**config.mk**
```make
export PLATFORM = ihp-sg13g2
export DESIGN_NAME = instruction_fetch_ctrl
export DESIGN_NICKNAME = d
export VERILOG_FILES = /design/src/rtl/instruction_fetch_ctrl_pkg.sv /design/src/rtl/instruction_fetch_ctrl_buffer.sv /design/src/rtl/instruction_fetch_ctrl.sv
export SDC_FILE = /design/constraint.sdc
export NUM_CORES = 1
export LEC_CHECK = 0
export BUFFER_PORTS_ARGS = -buffer_cell sg13g2_buf_2
export CAP_MARGIN = 0
export CORE_ASPECT_RATIO = 1.2
export CORE_UTILIZATION = 55
export DETAILED_ROUTE_END_ITERATION = 16
export PLACE_DENSITY = 0.78
export SYNTH_ARGS = -nofsm -noshare
export SYNTH_HDL_FRONTEND = slang
export SYNTH_SLANG_ARGS = --single-unit
```
**constraint.sdc**
```tcl
create_clock -name Clk -period 3.4 [get_ports Clk]
set_clock_uncertainty 0.1 [all_clocks]
set_input_delay 0.34 -clock Clk [delete_from_list [all_inputs] [get_ports Clk]]
set_output_delay 0.34 -clock Clk [all_outputs]
set_load 0.005 [all_outputs]
```
**src/rtl/instruction_fetch_ctrl_pkg.sv**
```systemverilog
// Shared constants and types for the instruction fetch controller and its buffer.
package instruction_fetch_ctrl_pkg;

  localparam int WORD_W      = 32;
  localparam int FETCH_DEPTH = 2;
  localparam int PTR_W       = $clog2(FETCH_DEPTH);
  localparam int CNT_W       = $clog2(FETCH_DEPTH + 1);

  typedef enum logic [1:0] {
    ST_IDLE    = 2'd0,
    ST_REQ     = 2'd1,
    ST_WAIT    = 2'd2,
    ST_DISCARD = 2'd3
  } fetch_state_e;

  typedef struct packed {
    logic [WORD_W-1:0] pc;
    logic [WORD_W-1:0] instr;
  } fetch_entry_t;

endpackage

```
**src/rtl/instruction_fetch_ctrl_buffer.sv**
```systemverilog
// Small FIFO of fetched {pc, instruction} pairs; flush empties it and wins over push/pop.
module fetch_buffer
  import instruction_fetch_ctrl_pkg::*;
(
  input  logic               Clk,
  input  logic               Reset,
  input  logic               push_i,
  input  logic               pop_i,
  input  logic               flush_i,
  input  fetch_entry_t       push_entry_i,
  output fetch_entry_t       head_o,
  output logic [CNT_W-1:0]   count_o,
  output logic               valid_o
);

  fetch_entry_t           mem_q [FETCH_DEPTH];
  logic [PTR_W-1:0]       rd_ptr_q;
  logic [PTR_W-1:0]       wr_ptr_q;
  logic [CNT_W-1:0]       count_q;
  logic                   do_pop;
  logic                   do_push;

  assign valid_o = (count_q != '0);
  assign do_pop  = pop_i && valid_o;
  // A push into a full buffer is only legal when the head leaves the same cycle.
  assign do_push = push_i && ((count_q < CNT_W'(FETCH_DEPTH)) || do_pop);

  // Depth is a power of two, so the pointers wrap naturally.
  always_ff @(posedge Clk or negedge Reset) begin
    if (!Reset) begin
      rd_ptr_q <= '0;
      wr_ptr_q <= '0;
      count_q  <= '0;
      for (int i = 0; i < FETCH_DEPTH; i++) mem_q[i] <= '0;
    end else if (flush_i) begin
      rd_ptr_q <= '0;
      wr_ptr_q <= '0;
      count_q  <= '0;
    end else begin
      if (do_push) begin
        mem_q[wr_ptr_q] <= push_entry_i;
        wr_ptr_q        <= wr_ptr_q + 1'b1;
      end
      if (do_pop) rd_ptr_q <= rd_ptr_q + 1'b1;
      if (do_push && !do_pop)      count_q <= count_q + 1'b1;
      else if (do_pop && !do_push) count_q <= count_q - 1'b1;
    end
  end

  assign head_o  = valid_o ? mem_q[rd_ptr_q] : '0;
  assign count_o = count_q;

endmodule

```
**src/rtl/instruction_fetch_ctrl.sv**
```systemverilog
// Instruction fetch controller: one outstanding memory read at a time, results queued for decode.
module instruction_fetch_ctrl
  import instruction_fetch_ctrl_pkg::*;
(
  input  logic              Clk,
  input  logic              Reset,
  input  logic [WORD_W-1:0] PCAddress,
  output logic              PCWrite,
  output logic              MemReq,
  output logic [WORD_W-1:0] MemAddr,
  input  logic              MemGnt,
  input  logic              MemRValid,
  input  logic [WORD_W-1:0] MemRData,
  output logic [WORD_W-1:0] Instruction,
  output logic [WORD_W-1:0] InstrPC,
  output logic              InstrValid,
  input  logic              DecodeStall,
  input  logic              Flush
);

  fetch_state_e       state_q;
  logic [WORD_W-1:0]  req_addr_q;
  logic [CNT_W-1:0]   count;
  logic               grant;
  logic               push;
  logic               pop;
  fetch_entry_t       push_entry;
  fetch_entry_t       head;

  // Request is combinational so the grant can be taken in the same cycle.
  assign MemReq  = (state_q == ST_REQ) && (count < CNT_W'(FETCH_DEPTH)) && !Flush;
  assign MemAddr = MemReq ? PCAddress : '0;
  assign grant   = MemReq && MemGnt;
  assign PCWrite = !Reset || !(Flush || grant);

  assign push       = (state_q == ST_WAIT) && MemRValid && !Flush;
  assign pop        = InstrValid && !DecodeStall;
  assign push_entry = '{pc: req_addr_q, instr: MemRData};

  fetch_buffer u_buffer (
    .Clk          (Clk),
    .Reset        (Reset),
    .push_i       (push),
    .pop_i        (pop),
    .flush_i      (Flush),
    .push_entry_i (push_entry),
    .head_o       (head),
    .count_o      (count),
    .valid_o      (InstrValid)
  );

  assign Instruction = head.instr;
  assign InstrPC     = head.pc;

  always_ff @(posedge Clk or negedge Reset) begin
    if (!Reset) begin
      state_q    <= ST_IDLE;
      req_addr_q <= '0;
    end else begin
      case (state_q)
        ST_IDLE: state_q <= ST_REQ;
        ST_REQ: begin
          if (grant) begin
            req_addr_q <= PCAddress;
            state_q    <= ST_WAIT;
          end
        end
        // A flushed request still owes a response; DISCARD swallows it.
        ST_WAIT: begin
          if (Flush)          state_q <= MemRValid ? ST_REQ : ST_DISCARD;
          else if (MemRValid) state_q <= ST_REQ;
        end
        ST_DISCARD: begin
          if (MemRValid) state_q <= ST_REQ;
        end
        default: state_q <= ST_IDLE;
      endcase
    end
  end

endmodule

```
==> flow_metrics.env, run 1 <==
export IMPL_crit_path_frequent_cell="buf_1"
export IMPL_initial_core_util_pct=56.8
export IMPL_drt_wl_total_microns=25800
export IMPL_clock_latency_ns=0.36
export IMPL_diodes=0
export IMPL_cts_made_buffers=49
export IMPL_drive_above_1_share_pct=24.7
export IMPL_syn_num_nets=704
export IMPL_taps=0
export IMPL_rows=45
export IMPL_power_switching_mw=0.913
export IMPL_status="finished with violations"
export IMPL_p_leak_nw=621
export IMPL_swShare_pct=16.1
export IMPL_coreArea_sq_mm=0.0247
export IMPL_place_hpwl_microns=19800
export IMPL_clk_path_buf_depth=3
export IMPL_root_buffer="buf_8"
export IMPL_hold_viol_final=0
export IMPL_tns_ns=0
export IMPL_min_path_type="input port to flop"
export IMPL_ant_nets=0
export IMPL_critPathCaptureType="output port"
export IMPL_p_int_mw=4.74
export IMPL_grt_antenna_before_repair=0
export IMPL_ys_types=25
export IMPL_fmax_mhz=473
export IMPL_die_h_microns=210
export IMPL_syn_cell_area_sq_mm=0.0140
export IMPL_postCtsSetupBuffers=0
export IMPL_drv_fanout=1
export IMPL_violations="max-fanout violations"
export IMPL_drc=0
export IMPL_grtUsageTotal_pct=9.11
export IMPL_tritoncts="done"
export IMPL_crit_slowest_cell="nor2_1"
export IMPL_grt_max_degree=17
export IMPL_grt_ovfl_total=0
export IMPL_crit_type="flop to output port"
export IMPL_rsz0062_at_grt="false"
export IMPL_cts_resized=0
export IMPL_firstDrtPassIters=4
export IMPL_grt_pass1_vias=5839
export IMPL_combinationalPowerShare_pct=7.2
export IMPL_period_share_pct=62.2
export IMPL_max_cap_violations=0
export IMPL_layout_nets=957
export IMPL_maxSlewHeadroom_pct=80.9
export IMPL_wl_per_cell_microns=28.9
export IMPL_numPortBuffers=168
export IMPL_globalplace_congestion=0.552
export IMPL_syn_to_final_growth_pct=20.9
export IMPL_finalMaxSlewViolations=0
export IMPL_drt_initial_drc_count=225
export IMPL_yosysSeqAreaShare_pct=57.9
export IMPL_num_vias=5281
export IMPL_viasPerCell=5.93
export IMPL_clk_pin_slew_ns=0.03
export IMPL_ys_ff_latch=166
export IMPL_mostFrequentLayoutCell="buf_2"
export IMPL_clkPwrFrac_pct=35.8
export IMPL_p_seq_share_pct=57.0
export IMPL_final_core_util_pct=68.6
export IMPL_hold_ws_ns=0.0746
export IMPL_pin_count=169
export IMPL_layout_common_cells="buf_2, dfrbpq_1, mux2_1"
export IMPL_max_stage_delay_ns=0.27
export IMPL_power_mw=5.65
export IMPL_syn_avg_cell_area_sq_um=22.2
export IMPL_cts_max_level=5
export IMPL_grt_pass1_wl_microns=40500
export IMPL_min_period_ns=2.12
export IMPL_tightest_slew_ns=0.480
export IMPL_arrival_ns=1.68
export IMPL_cts_hold_repair_buffers=0
export IMPL_cp_max_fo=8
export IMPL_startpoint_type="flop"
export IMPL_crit_chain="nor2_1, buf_1, buf_1, buf_1, a21oi_1, buf_2"
export IMPL_synth_cells=634
export IMPL_dieArea_sq_mm=0.0380
export IMPL_critPathRequiredTime_ns=2.96
export IMPL_setup_viol=0
export IMPL_fp_dieW_microns=181
export IMPL_numClockSinks=166
export IMPL_nFillCells=1071
export IMPL_yosysWarnings=1
export IMPL_peakVddDrop_mv=3.48
export IMPL_power_density_mw_per_mm2=333
==> layout make-up <==
| class | count | area, sq um | area share, % |
|---|---|---|---|
| clock inverters | 6 | 32.7 | 0.192 |
| inverters | 2 | 10.9 | 0.0641 |
| flip-flops and latches | 166 | 8130 | 47.9 |
| clock buffers | 49 | 1500 | 8.86 |
| repair buffers | 250 | 2120 | 12.5 |
| multi-input cells | 418 | 5180 | 30.5 |
==> final timing paths <==
kind,from,endpoint,slack [ns],cells past startpoint
worst max-delay path,u_buffer.count_o[1]$_DFFE_PN0P_,InstrPC[27],1.28,6
worst min-delay path,PCAddress[17],req_addr_q[17]$_DFFE_PN0P_,0.07,2
worst max register to register,state_q[1]$_DFFE_PN0P_,u_buffer.mem_q[36]$_DFFE_PN0P_,1.53,6
worst min register to register,u_buffer.mem_q[22]$_DFFE_PN0P_,u_buffer.mem_q[22]$_DFFE_PN0P_,0.22,1
max in group asynchronous,Reset,u_buffer.mem_q[15]$_DFFE_PN0P_,2.08,5
min in group asynchronous,Reset,req_addr_q[17]$_DFFE_PN0P_,0.09,1
==> critical path, delay by kind of cell (launching register included) <==
kind | cells | cell delay [ns]
AND/OR/NAND/NOR | 1 | 0.27
flip-flops | 1 | 0.22
buffers and inverters | 4 | 0.72
AO/OA/AOI/OAI | 1 | 0.09
==> state kept, by name, indices dropped and copies added (netlist names) <==
signal / cells
req_addr_q: 32
state_q: 2
u_buffer.count_o: 2
u_buffer.mem_q: 128
u_buffer.rd_ptr_q: 1
u_buffer.wr_ptr_q: 1
==> per-stage QoR <==
stage                     cell area, sq um  cells  setup slack, ns
after floorplan                      14000    634             2.06
after global placement               15400    836             1.40
after detailed placement             15400    836             1.34
after CTS                            17000    891             1.24
after global routing                 17000    891             1.09
final                                17000    891             1.28
==> cell usage after synthesis, drive strengths merged <==
master  count  share of area, %
nand2      65               3.4
a21oi      66               4.3
nand3       1             0.065
a221oi      1              0.10
nor3        3              0.19
inv         2             0.078
o21ai       4              0.26
nor4        2              0.31
and3        1             0.090
mux2      160                21
nand3b      1             0.090
nor2        4              0.21
nor2b       4              0.26
and2       36               2.3
or4         1              0.10
a21o        2              0.18
or3         1             0.090
dfrbpq    166                58
buf        48               5.2
nand2b     66               4.3
==> power by group through the flow <==
stage	clock, mW	combinational, mW	sequential [mW]
floorplan	0	0.284	3.19
global placement	0	0.386	3.23
detailed placement	0	0.405	3.24
CTS	2.04	0.409	3.23
global route	2.12	0.449	3.25
finish	2.02	0.407	3.22
==> routing by layer <==
layer | GRT usage, % | wire length (microns) | vias up
Metal1 | - | - | 2801
Metal4 | 0 | 277 | 0
Metal5 | 0 | 0 | -
Metal3 | 14.0 | 11100 | 42
Metal2 | 23.5 | 14300 | 2438
==> logic make-up (layout without fill, tap and decap cells) <==
logic type,after synthesis,count (layout),synth area share [%]
AO/OA/AOI/OAI,73,73,4.81
buffers and inverters,50,307,5.23
flip-flops,166,166,57.9
multiplexers,160,160,20.7
AND/OR/NAND/NOR,185,185,11.4
(Power assumes the default switching activity.)
==> run 2: changes to the inputs <==
- clock period: 3.4 -> 2 ns (I/O delays scaled with it)
==> run 2 against run 1 <==
The flow still finishes with violations (max-fanout violations). Global-route usage up 1.0 points. First-iteration DRC count increased by 91%. Combinational power increased by 97%. Sequential share of layout area decreased by 3.2 points. Setup slack worse by 1.1 ns. Power rose by 73%. Count of clock-buffer cells in the layout stayed put. Via count up 11%. Final cell count rose by 8.9%. Register-to-register slack worse by 0.96 ns. Utilization is 5.0 points higher. Flip-flop and latch count did not move. Critical path type is now input port to output port. Critical endpoint is now MemAddr[17].
==> flow_metrics.env, run 2 (synthesis results as in run 1) <==
export IMPL_status="finished with violations"
export IMPL_violations="max-fanout violations"
export IMPL_min_period_ns=1.85
export IMPL_max_stage_delay_ns=0.36
export IMPL_grt_pass1_wl_microns=45000
export IMPL_die_h_microns=210
export IMPL_globalplace_congestion=0.550
export IMPL_grtUsageTotal_pct=10.1
export IMPL_nFillCells=975
export IMPL_peakVddDrop_mv=9.88
export IMPL_clk_pin_slew_ns=0.03
export IMPL_maxSlewHeadroom_pct=88.2
export IMPL_min_path_type="input port to async pin"
export IMPL_fp_dieW_microns=181
export IMPL_numPortBuffers=168
export IMPL_syn_to_final_growth_pct=29.6
export IMPL_drt_initial_drc_count=429
export IMPL_p_seq_share_pct=56.2
export IMPL_fmax_mhz=541
export IMPL_setup_viol=0
export IMPL_critPathRequiredTime_ns=1.70
export IMPL_largest_reg_flops=128
export IMPL_diodes=0
export IMPL_viasPerCell=6.06
export IMPL_grt_antenna_before_repair=0
export IMPL_clk_path_buf_depth=3
export IMPL_place_hpwl_microns=20400
export IMPL_firstDrtPassIters=4
export IMPL_taps=0
export IMPL_reg_top3="u_buffer.mem_q x128, req_addr_q x32"
export IMPL_swShare_pct=16.6
export IMPL_critPathCaptureType="output port"
export IMPL_dieArea_sq_mm=0.0380
export IMPL_cts_made_buffers=49
export IMPL_power_density_mw_per_mm2=536
export IMPL_max_cap_violations=0
export IMPL_largest_register="u_buffer.mem_q"
export IMPL_wl_per_cell_microns=29.6
export IMPL_num_vias=5880
export IMPL_hold_viol_final=0
export IMPL_coreArea_sq_mm=0.0247
export IMPL_dp_cells=847
export IMPL_clkPwrFrac_pct=35.6
export IMPL_root_buffer="buf_8"
export IMPL_tns_ns=0
export IMPL_period_share_pct=92.4
export IMPL_drive_above_1_share_pct=24.3
export IMPL_cts_max_level=5
export IMPL_finalMaxSlewViolations=0
export IMPL_mostFrequentLayoutCell="buf_2"
export IMPL_cp_max_fo=7
export IMPL_numClockSinks=166
export IMPL_drv_fanout=1
export IMPL_tightest_slew_ns=0.297
export IMPL_grt_ovfl_total=0
export IMPL_finalNonFillerCells=970
export IMPL_arrival_ns=1.55
export IMPL_power_switching_mw=1.62
export IMPL_rsz0062_at_grt="false"
export IMPL_grt_max_degree=17
export IMPL_startpoint_type="input port"
export IMPL_drc=0
export IMPL_initial_core_util_pct=56.8
export IMPL_rows=45
export IMPL_drt_wl_total_microns=28700
export IMPL_combinationalPowerShare_pct=8.2
export IMPL_p_leak_nw=573
export IMPL_ant_nets=0
export IMPL_crit_chain="dlygate4sd3_1, buf_2, buf_1, nor2b_1, and2_2, buf_1, and2_1, buf_2"
export IMPL_layout_nets=1036
export IMPL_p_int_mw=8.13
export IMPL_crit_slowest_cell="dlygate4sd3_1"
export IMPL_clock_latency_ns=0.37
export IMPL_pin_count=169
export IMPL_layout_common_cells="buf_2, dfrbpq_1, mux2_1"
export IMPL_tritoncts="done"
export IMPL_grt_pass1_vias=6298
export IMPL_crit_type="input port to output port"
run 2: per-stage QoR:
step                util, %  total power, mW  setup slack [ns]  hold slack [ns]  instance area (sq um)
floorplan                 -             5.91             0.855            0.197                  14000
global route           73.6             10.0            0.0233          0.00455                  18200
CTS                    73.6             9.77            0.0838           0.0116                  18200
finish                 73.6             9.76             0.152           0.0168                  18200
global placement       62.9             6.16             0.481            0.208                  15600
detailed placement     62.9             6.22             0.453            0.210                  15600
run 2: power by group through the flow:
stage | sequential [mW] | clock [mW] | combinational (mW)
4_1_cts | 5.48 | 3.49 | 0.796
2_1_floorplan | 5.43 | 0 | 0.482
6_report | 5.48 | 3.47 | 0.800
5_1_grt | 5.52 | 3.64 | 0.872
3_3_place_gp | 5.49 | 0 | 0.668
3_5_place_dp | 5.52 | 0 | 0.700
run 2: cell type report:
class	instances	area [sq um]	share of cell area (%)
Sequential cell	166	8130	44.7
Multi-Input combinational cell	418	5180	28.5
Timing Repair Buffer	329	3350	18.4
Clock buffer	49	1500	8.26
Clock inverter	6	32.7	0.179
Inverter	2	10.9	0.0598
run 2: what timing repair did:
item	CTS	global route
endpoints found under the hold margin	101	0
gates resized for setup	0	1
hold buffers	68	0
setup buffers	0	0
setup endpoints to repair	0	21
run 2: path summary, 6_finish.rpt:
path / from / endpoint / slack [ns] / depth (start not counted)
max: Flush / MemAddr[17] / 0.15 / 8
min: Reset / u_buffer.mem_q[61]$_DFFE_PN0P_ / 0.02 / 1
max reg2reg: state_q[0]$_DFFE_PN0P_ / u_buffer.mem_q[125]$_DFFE_PN0P_ / 0.57 / 5
min reg2reg: u_buffer.mem_q[3]$_DFFE_PN0P_ / u_buffer.mem_q[3]$_DFFE_PN0P_ / 0.21 / 1
max in group asynchronous: Reset / u_buffer.mem_q[90]$_DFFE_PN0P_ / 1.11 / 4
min in group Clk: u_buffer.mem_q[3]$_DFFE_PN0P_ / u_buffer.mem_q[3]$_DFFE_PN0P_ / 0.21 / 1
run 2: worst max-delay path: cells and delay by family:
family,cells,cell delay (ns)
AND/OR/NAND/NOR,3,0.48
buffers and inverters,5,0.87
run 2: routing by layer:
layer | GRT usage [%] | vias up | wire length, microns
Metal1 | - | 2959 | -
Metal4 | 0 | 4 | 680
Metal5 | 0 | - | 30
Metal3 | 14.8 | 109 | 11900
Metal2 | 27.1 | 2808 | 16100
==> run 3: changes to the inputs <==
- ABC_AREA: unset -> 1
- CORE_MARGIN: unset -> 20
- PLACE_DENSITY: 0.78 -> 0.77
- clock period: 2 -> 1.7 ns (I/O delays scaled with it)
==> run 3 against run 2 <==
The flow still finishes with violations (max-fanout violations). Synthesized cell count increased by 44%. Die area is 9.0% higher. Non-clock buffer count rose by 41. Utilization decreased by 1.1 points. Sequential share of layout area fell by 1.3 points. Combinational power increased to 3.3 times the previous value. Synthesized area increased by 4.5%.
==> flow_metrics.env, run 3 <==
export IMPL_status="finished with violations"
export IMPL_violations="max-fanout violations"
export IMPL_hold_viol_final=0
export IMPL_die_h_microns=219
export IMPL_synth_cells_most_frequent="o21ai_1, inv_1, dfrbpq_1, nand2_1, a21oi_1"
export IMPL_taps=0
export IMPL_crit_cells=9
export IMPL_grt_max_degree=17
export IMPL_rsz0062_at_grt="false"
export IMPL_rows=46
export IMPL_crit_type="flop to flop"
export IMPL_layout_nets=1342
export IMPL_grt_antenna_before_repair=0
export IMPL_root_buffer="buf_8"
export IMPL_yosysMostFrequentCell="o21ai_1"
export IMPL_drv_fanout=1
export IMPL_finalMaxSlewViolations=0
export IMPL_crit_slowest_cell="dlygate4sd3_1"
export IMPL_syn_avg_cell_area_sq_um=16.1
export IMPL_tns_ns=0
export IMPL_clk_path_buf_depth=3
export IMPL_max_stage_delay_ns=0.38
export IMPL_wl_metal2_microns=16400
export IMPL_layout_common_cells="o21ai_1, buf_2, inv_1"
export IMPL_grt_pass1_wl_microns=46000
export IMPL_yosysWarnings=1
export IMPL_numPortBuffers=168
export IMPL_wl_per_cell_microns=23.3
export IMPL_largest_register="u_buffer.mem_q"
export IMPL_drt_wl_total_microns=29700
export IMPL_syn_to_final_growth_pct=27.8
export IMPL_grt_pass1_vias=6916
export IMPL_synth_cells=912
export IMPL_arrival_ns=1.73
export IMPL_startpoint_type="flop"
export IMPL_power_mw=13.7
export IMPL_critPathRequiredTime_ns=1.85
export IMPL_min_period_ns=1.58
export IMPL_whs_path_depth=4
export IMPL_firstDrtPassIters=4
export IMPL_finalWorstSetupSlack_ns=0.115
export IMPL_syn_cell_area_sq_mm=0.0147
export IMPL_metal4WireLength_microns=951
export IMPL_reg2reg_depth=9
export IMPL_period_share_pct=93.2
export IMPL_ant_nets=0
export IMPL_power_density_mw_per_mm2=730
export IMPL_num_vias=7022
export IMPL_drive_above_1_share_pct=22.9
export IMPL_fp_dieW_microns=189
export IMPL_numClockSinks=166
export IMPL_drc=0
export IMPL_synth_top_area_cell="dfrbpq_1"
export IMPL_synth_top_area_share_pct=55.4
export IMPL_cts_max_level=5
export IMPL_max_cap_violations=0
export IMPL_ys_ff_latch=166
export IMPL_place_hpwl_microns=21400
export IMPL_syn_num_nets=982
export IMPL_critPathCaptureType="flop"
export IMPL_fmax_mhz=631
export IMPL_grtUsageTotal_pct=9.52
export IMPL_cp_num_buf_inv=5
export IMPL_setup_viol=0
export IMPL_initial_core_util_pct=56.7
export IMPL_viasPerCell=5.50
export IMPL_clock_latency_ns=0.36
export IMPL_diodes=0
export IMPL_largest_reg_flops=128
export IMPL_regArea_sq_mm=0.00813
export IMPL_peakVddDrop_mv=9.22
export IMPL_multi_input_area_sq_mm=0.00440
export IMPL_pin_count=169
export IMPL_drt_initial_drc_count=318
export IMPL_critPathTopFamily="buffers and inverters"
export IMPL_tritoncts="done"
export IMPL_yosysSeqAreaShare_pct=55.4
export IMPL_reg_top3="u_buffer.mem_q x128, req_addr_q x32"
export IMPL_place_ws_ns=0.185
export IMPL_nFillCells=1115
export IMPL_dieArea_sq_mm=0.0414
export IMPL_crit_chain="inv_2, nor2_1, nand2_2, inv_2, nand2_2, buf_2, buf_1, o21ai_1, dlygate4sd3_1"
export IMPL_globalplace_congestion=0.557
export IMPL_ys_flop_type="dfrbpq_1"
export IMPL_metal3WireLength_microns=12300
export IMPL_maxSlewHeadroom_pct=86.0
export IMPL_coreArea_sq_mm=0.0259
export IMPL_cp_max_fo=8
export IMPL_mostFrequentLayoutCell="o21ai_1"
export IMPL_min_path_type="input port to flop"
export IMPL_p_leak_nw=602
export IMPL_clk_pin_slew_ns=0.03
export IMPL_ys_types=18
export IMPL_synthTopCellsByArea="dfrbpq_1, o21ai_1, nand2_1, inv_1, a21oi_1"
export IMPL_tightest_slew_ns=0.352
export IMPL_cts_made_buffers=49
export IMPL_grt_ovfl_total=0
run 3: changes by cell type after synthesis, moves of 4 or more:
| cell | change |
|---|---|
| buf_2 | -9 |
| nor2_1 | +32 |
| nand2_2 | +30 |
| and2_1 | -36 |
| buf_8 | +8 |
| buf_1 | +6 |
| o21ai_1 | +224 |
| nor2b_1 | -4 |
| buf_16 | +7 |
| inv_1 | +165 |
| nand2b_1 | -65 |
| nand2_1 | +84 |
| mux2_1 | -160 |
run 3: area by class of cell:
class                           count  area share, %
Multi-Input combinational cell    515           23.4
Sequential cell                   166           43.4
Inverter                          170           5.03
Timing Repair Buffer              370           20.0
Clock buffer                       49           8.02
Clock inverter                      6          0.174
run 3: cells by family after synthesis:
family / after synthesis / share of synthesized area [%]
compound gates: 294 / 18.2
buf+inv: 231 / 14.6
simple gates: 221 / 11.8
flops: 166 / 55.4
run 3: through the flow:
step | hold slack, ns | cell area, sq um | util (%) | std cells
after floorplan | 0.160 | 14700 | - | 912
after global placement | 0.177 | 16000 | 61.9 | 1150
after detailed placement | 0.181 | 16000 | 61.9 | 1150
after CTS | 0.0702 | 18700 | 72.3 | 1274
after global routing | 0.0840 | 18800 | 72.5 | 1276
final | 0.0810 | 18800 | 72.5 | 1276
run 3: path summary, 6_finish.rpt:
| kind | end | slack [ns] | from |
|---|---|---|---|
| min in group asynchronous | u_buffer.rd_ptr_q$_DFFE_PN0P_ | 0.12 | Reset |
| min | req_addr_q[13]$_DFFE_PN0P_ | 0.08 | MemGnt |
| min reg2reg | u_buffer.mem_q[109]$_DFFE_PN0P_ | 0.19 | u_buffer.mem_q[109]$_DFFE_PN0P_ |
| max reg2reg | req_addr_q[17]$_DFFE_PN0P_ | 0.12 | state_q[0]$_DFFE_PN0P_ |
| max | req_addr_q[17]$_DFFE_PN0P_ | 0.12 | state_q[0]$_DFFE_PN0P_ |
| max in group asynchronous | req_addr_q[29]$_DFFE_PN0P_ | 1.00 | Reset |
run 3: timing repair:
action                     4_1_cts  5_1_grt
hold endpoints to repair       102        0
setup endpoints to repair       21       39
gates resized for setup          6       13
pin swaps                        0        1
hold buffers                    69        0
setup buffers                    0        2
run 3: layer usage:
layer / GRT usage (%) / share of wire, %
Metal2: 25.3 / 55
Metal5: 0 / 0
Metal3: 13.9 / 41
Metal4: 0.226 / 3.2
run 3: power breakdown:
part           internal (mW)  total, mW  switching [mW]
Combinational           1.15       2.63            1.48
Sequential              6.65       7.00           0.350
Clock                   2.80       4.06            1.27
Total                   10.6       13.7            3.10
run 3: worst register-to-register path, delay by kind of cell, from the launching register on:
kind                   cells  stage delay [ns]
buffers and inverters      5             0.77
AND/OR/NAND/NOR            3             0.34
flip-flops                 1             0.18
AO/OA/AOI/OAI              1             0.10
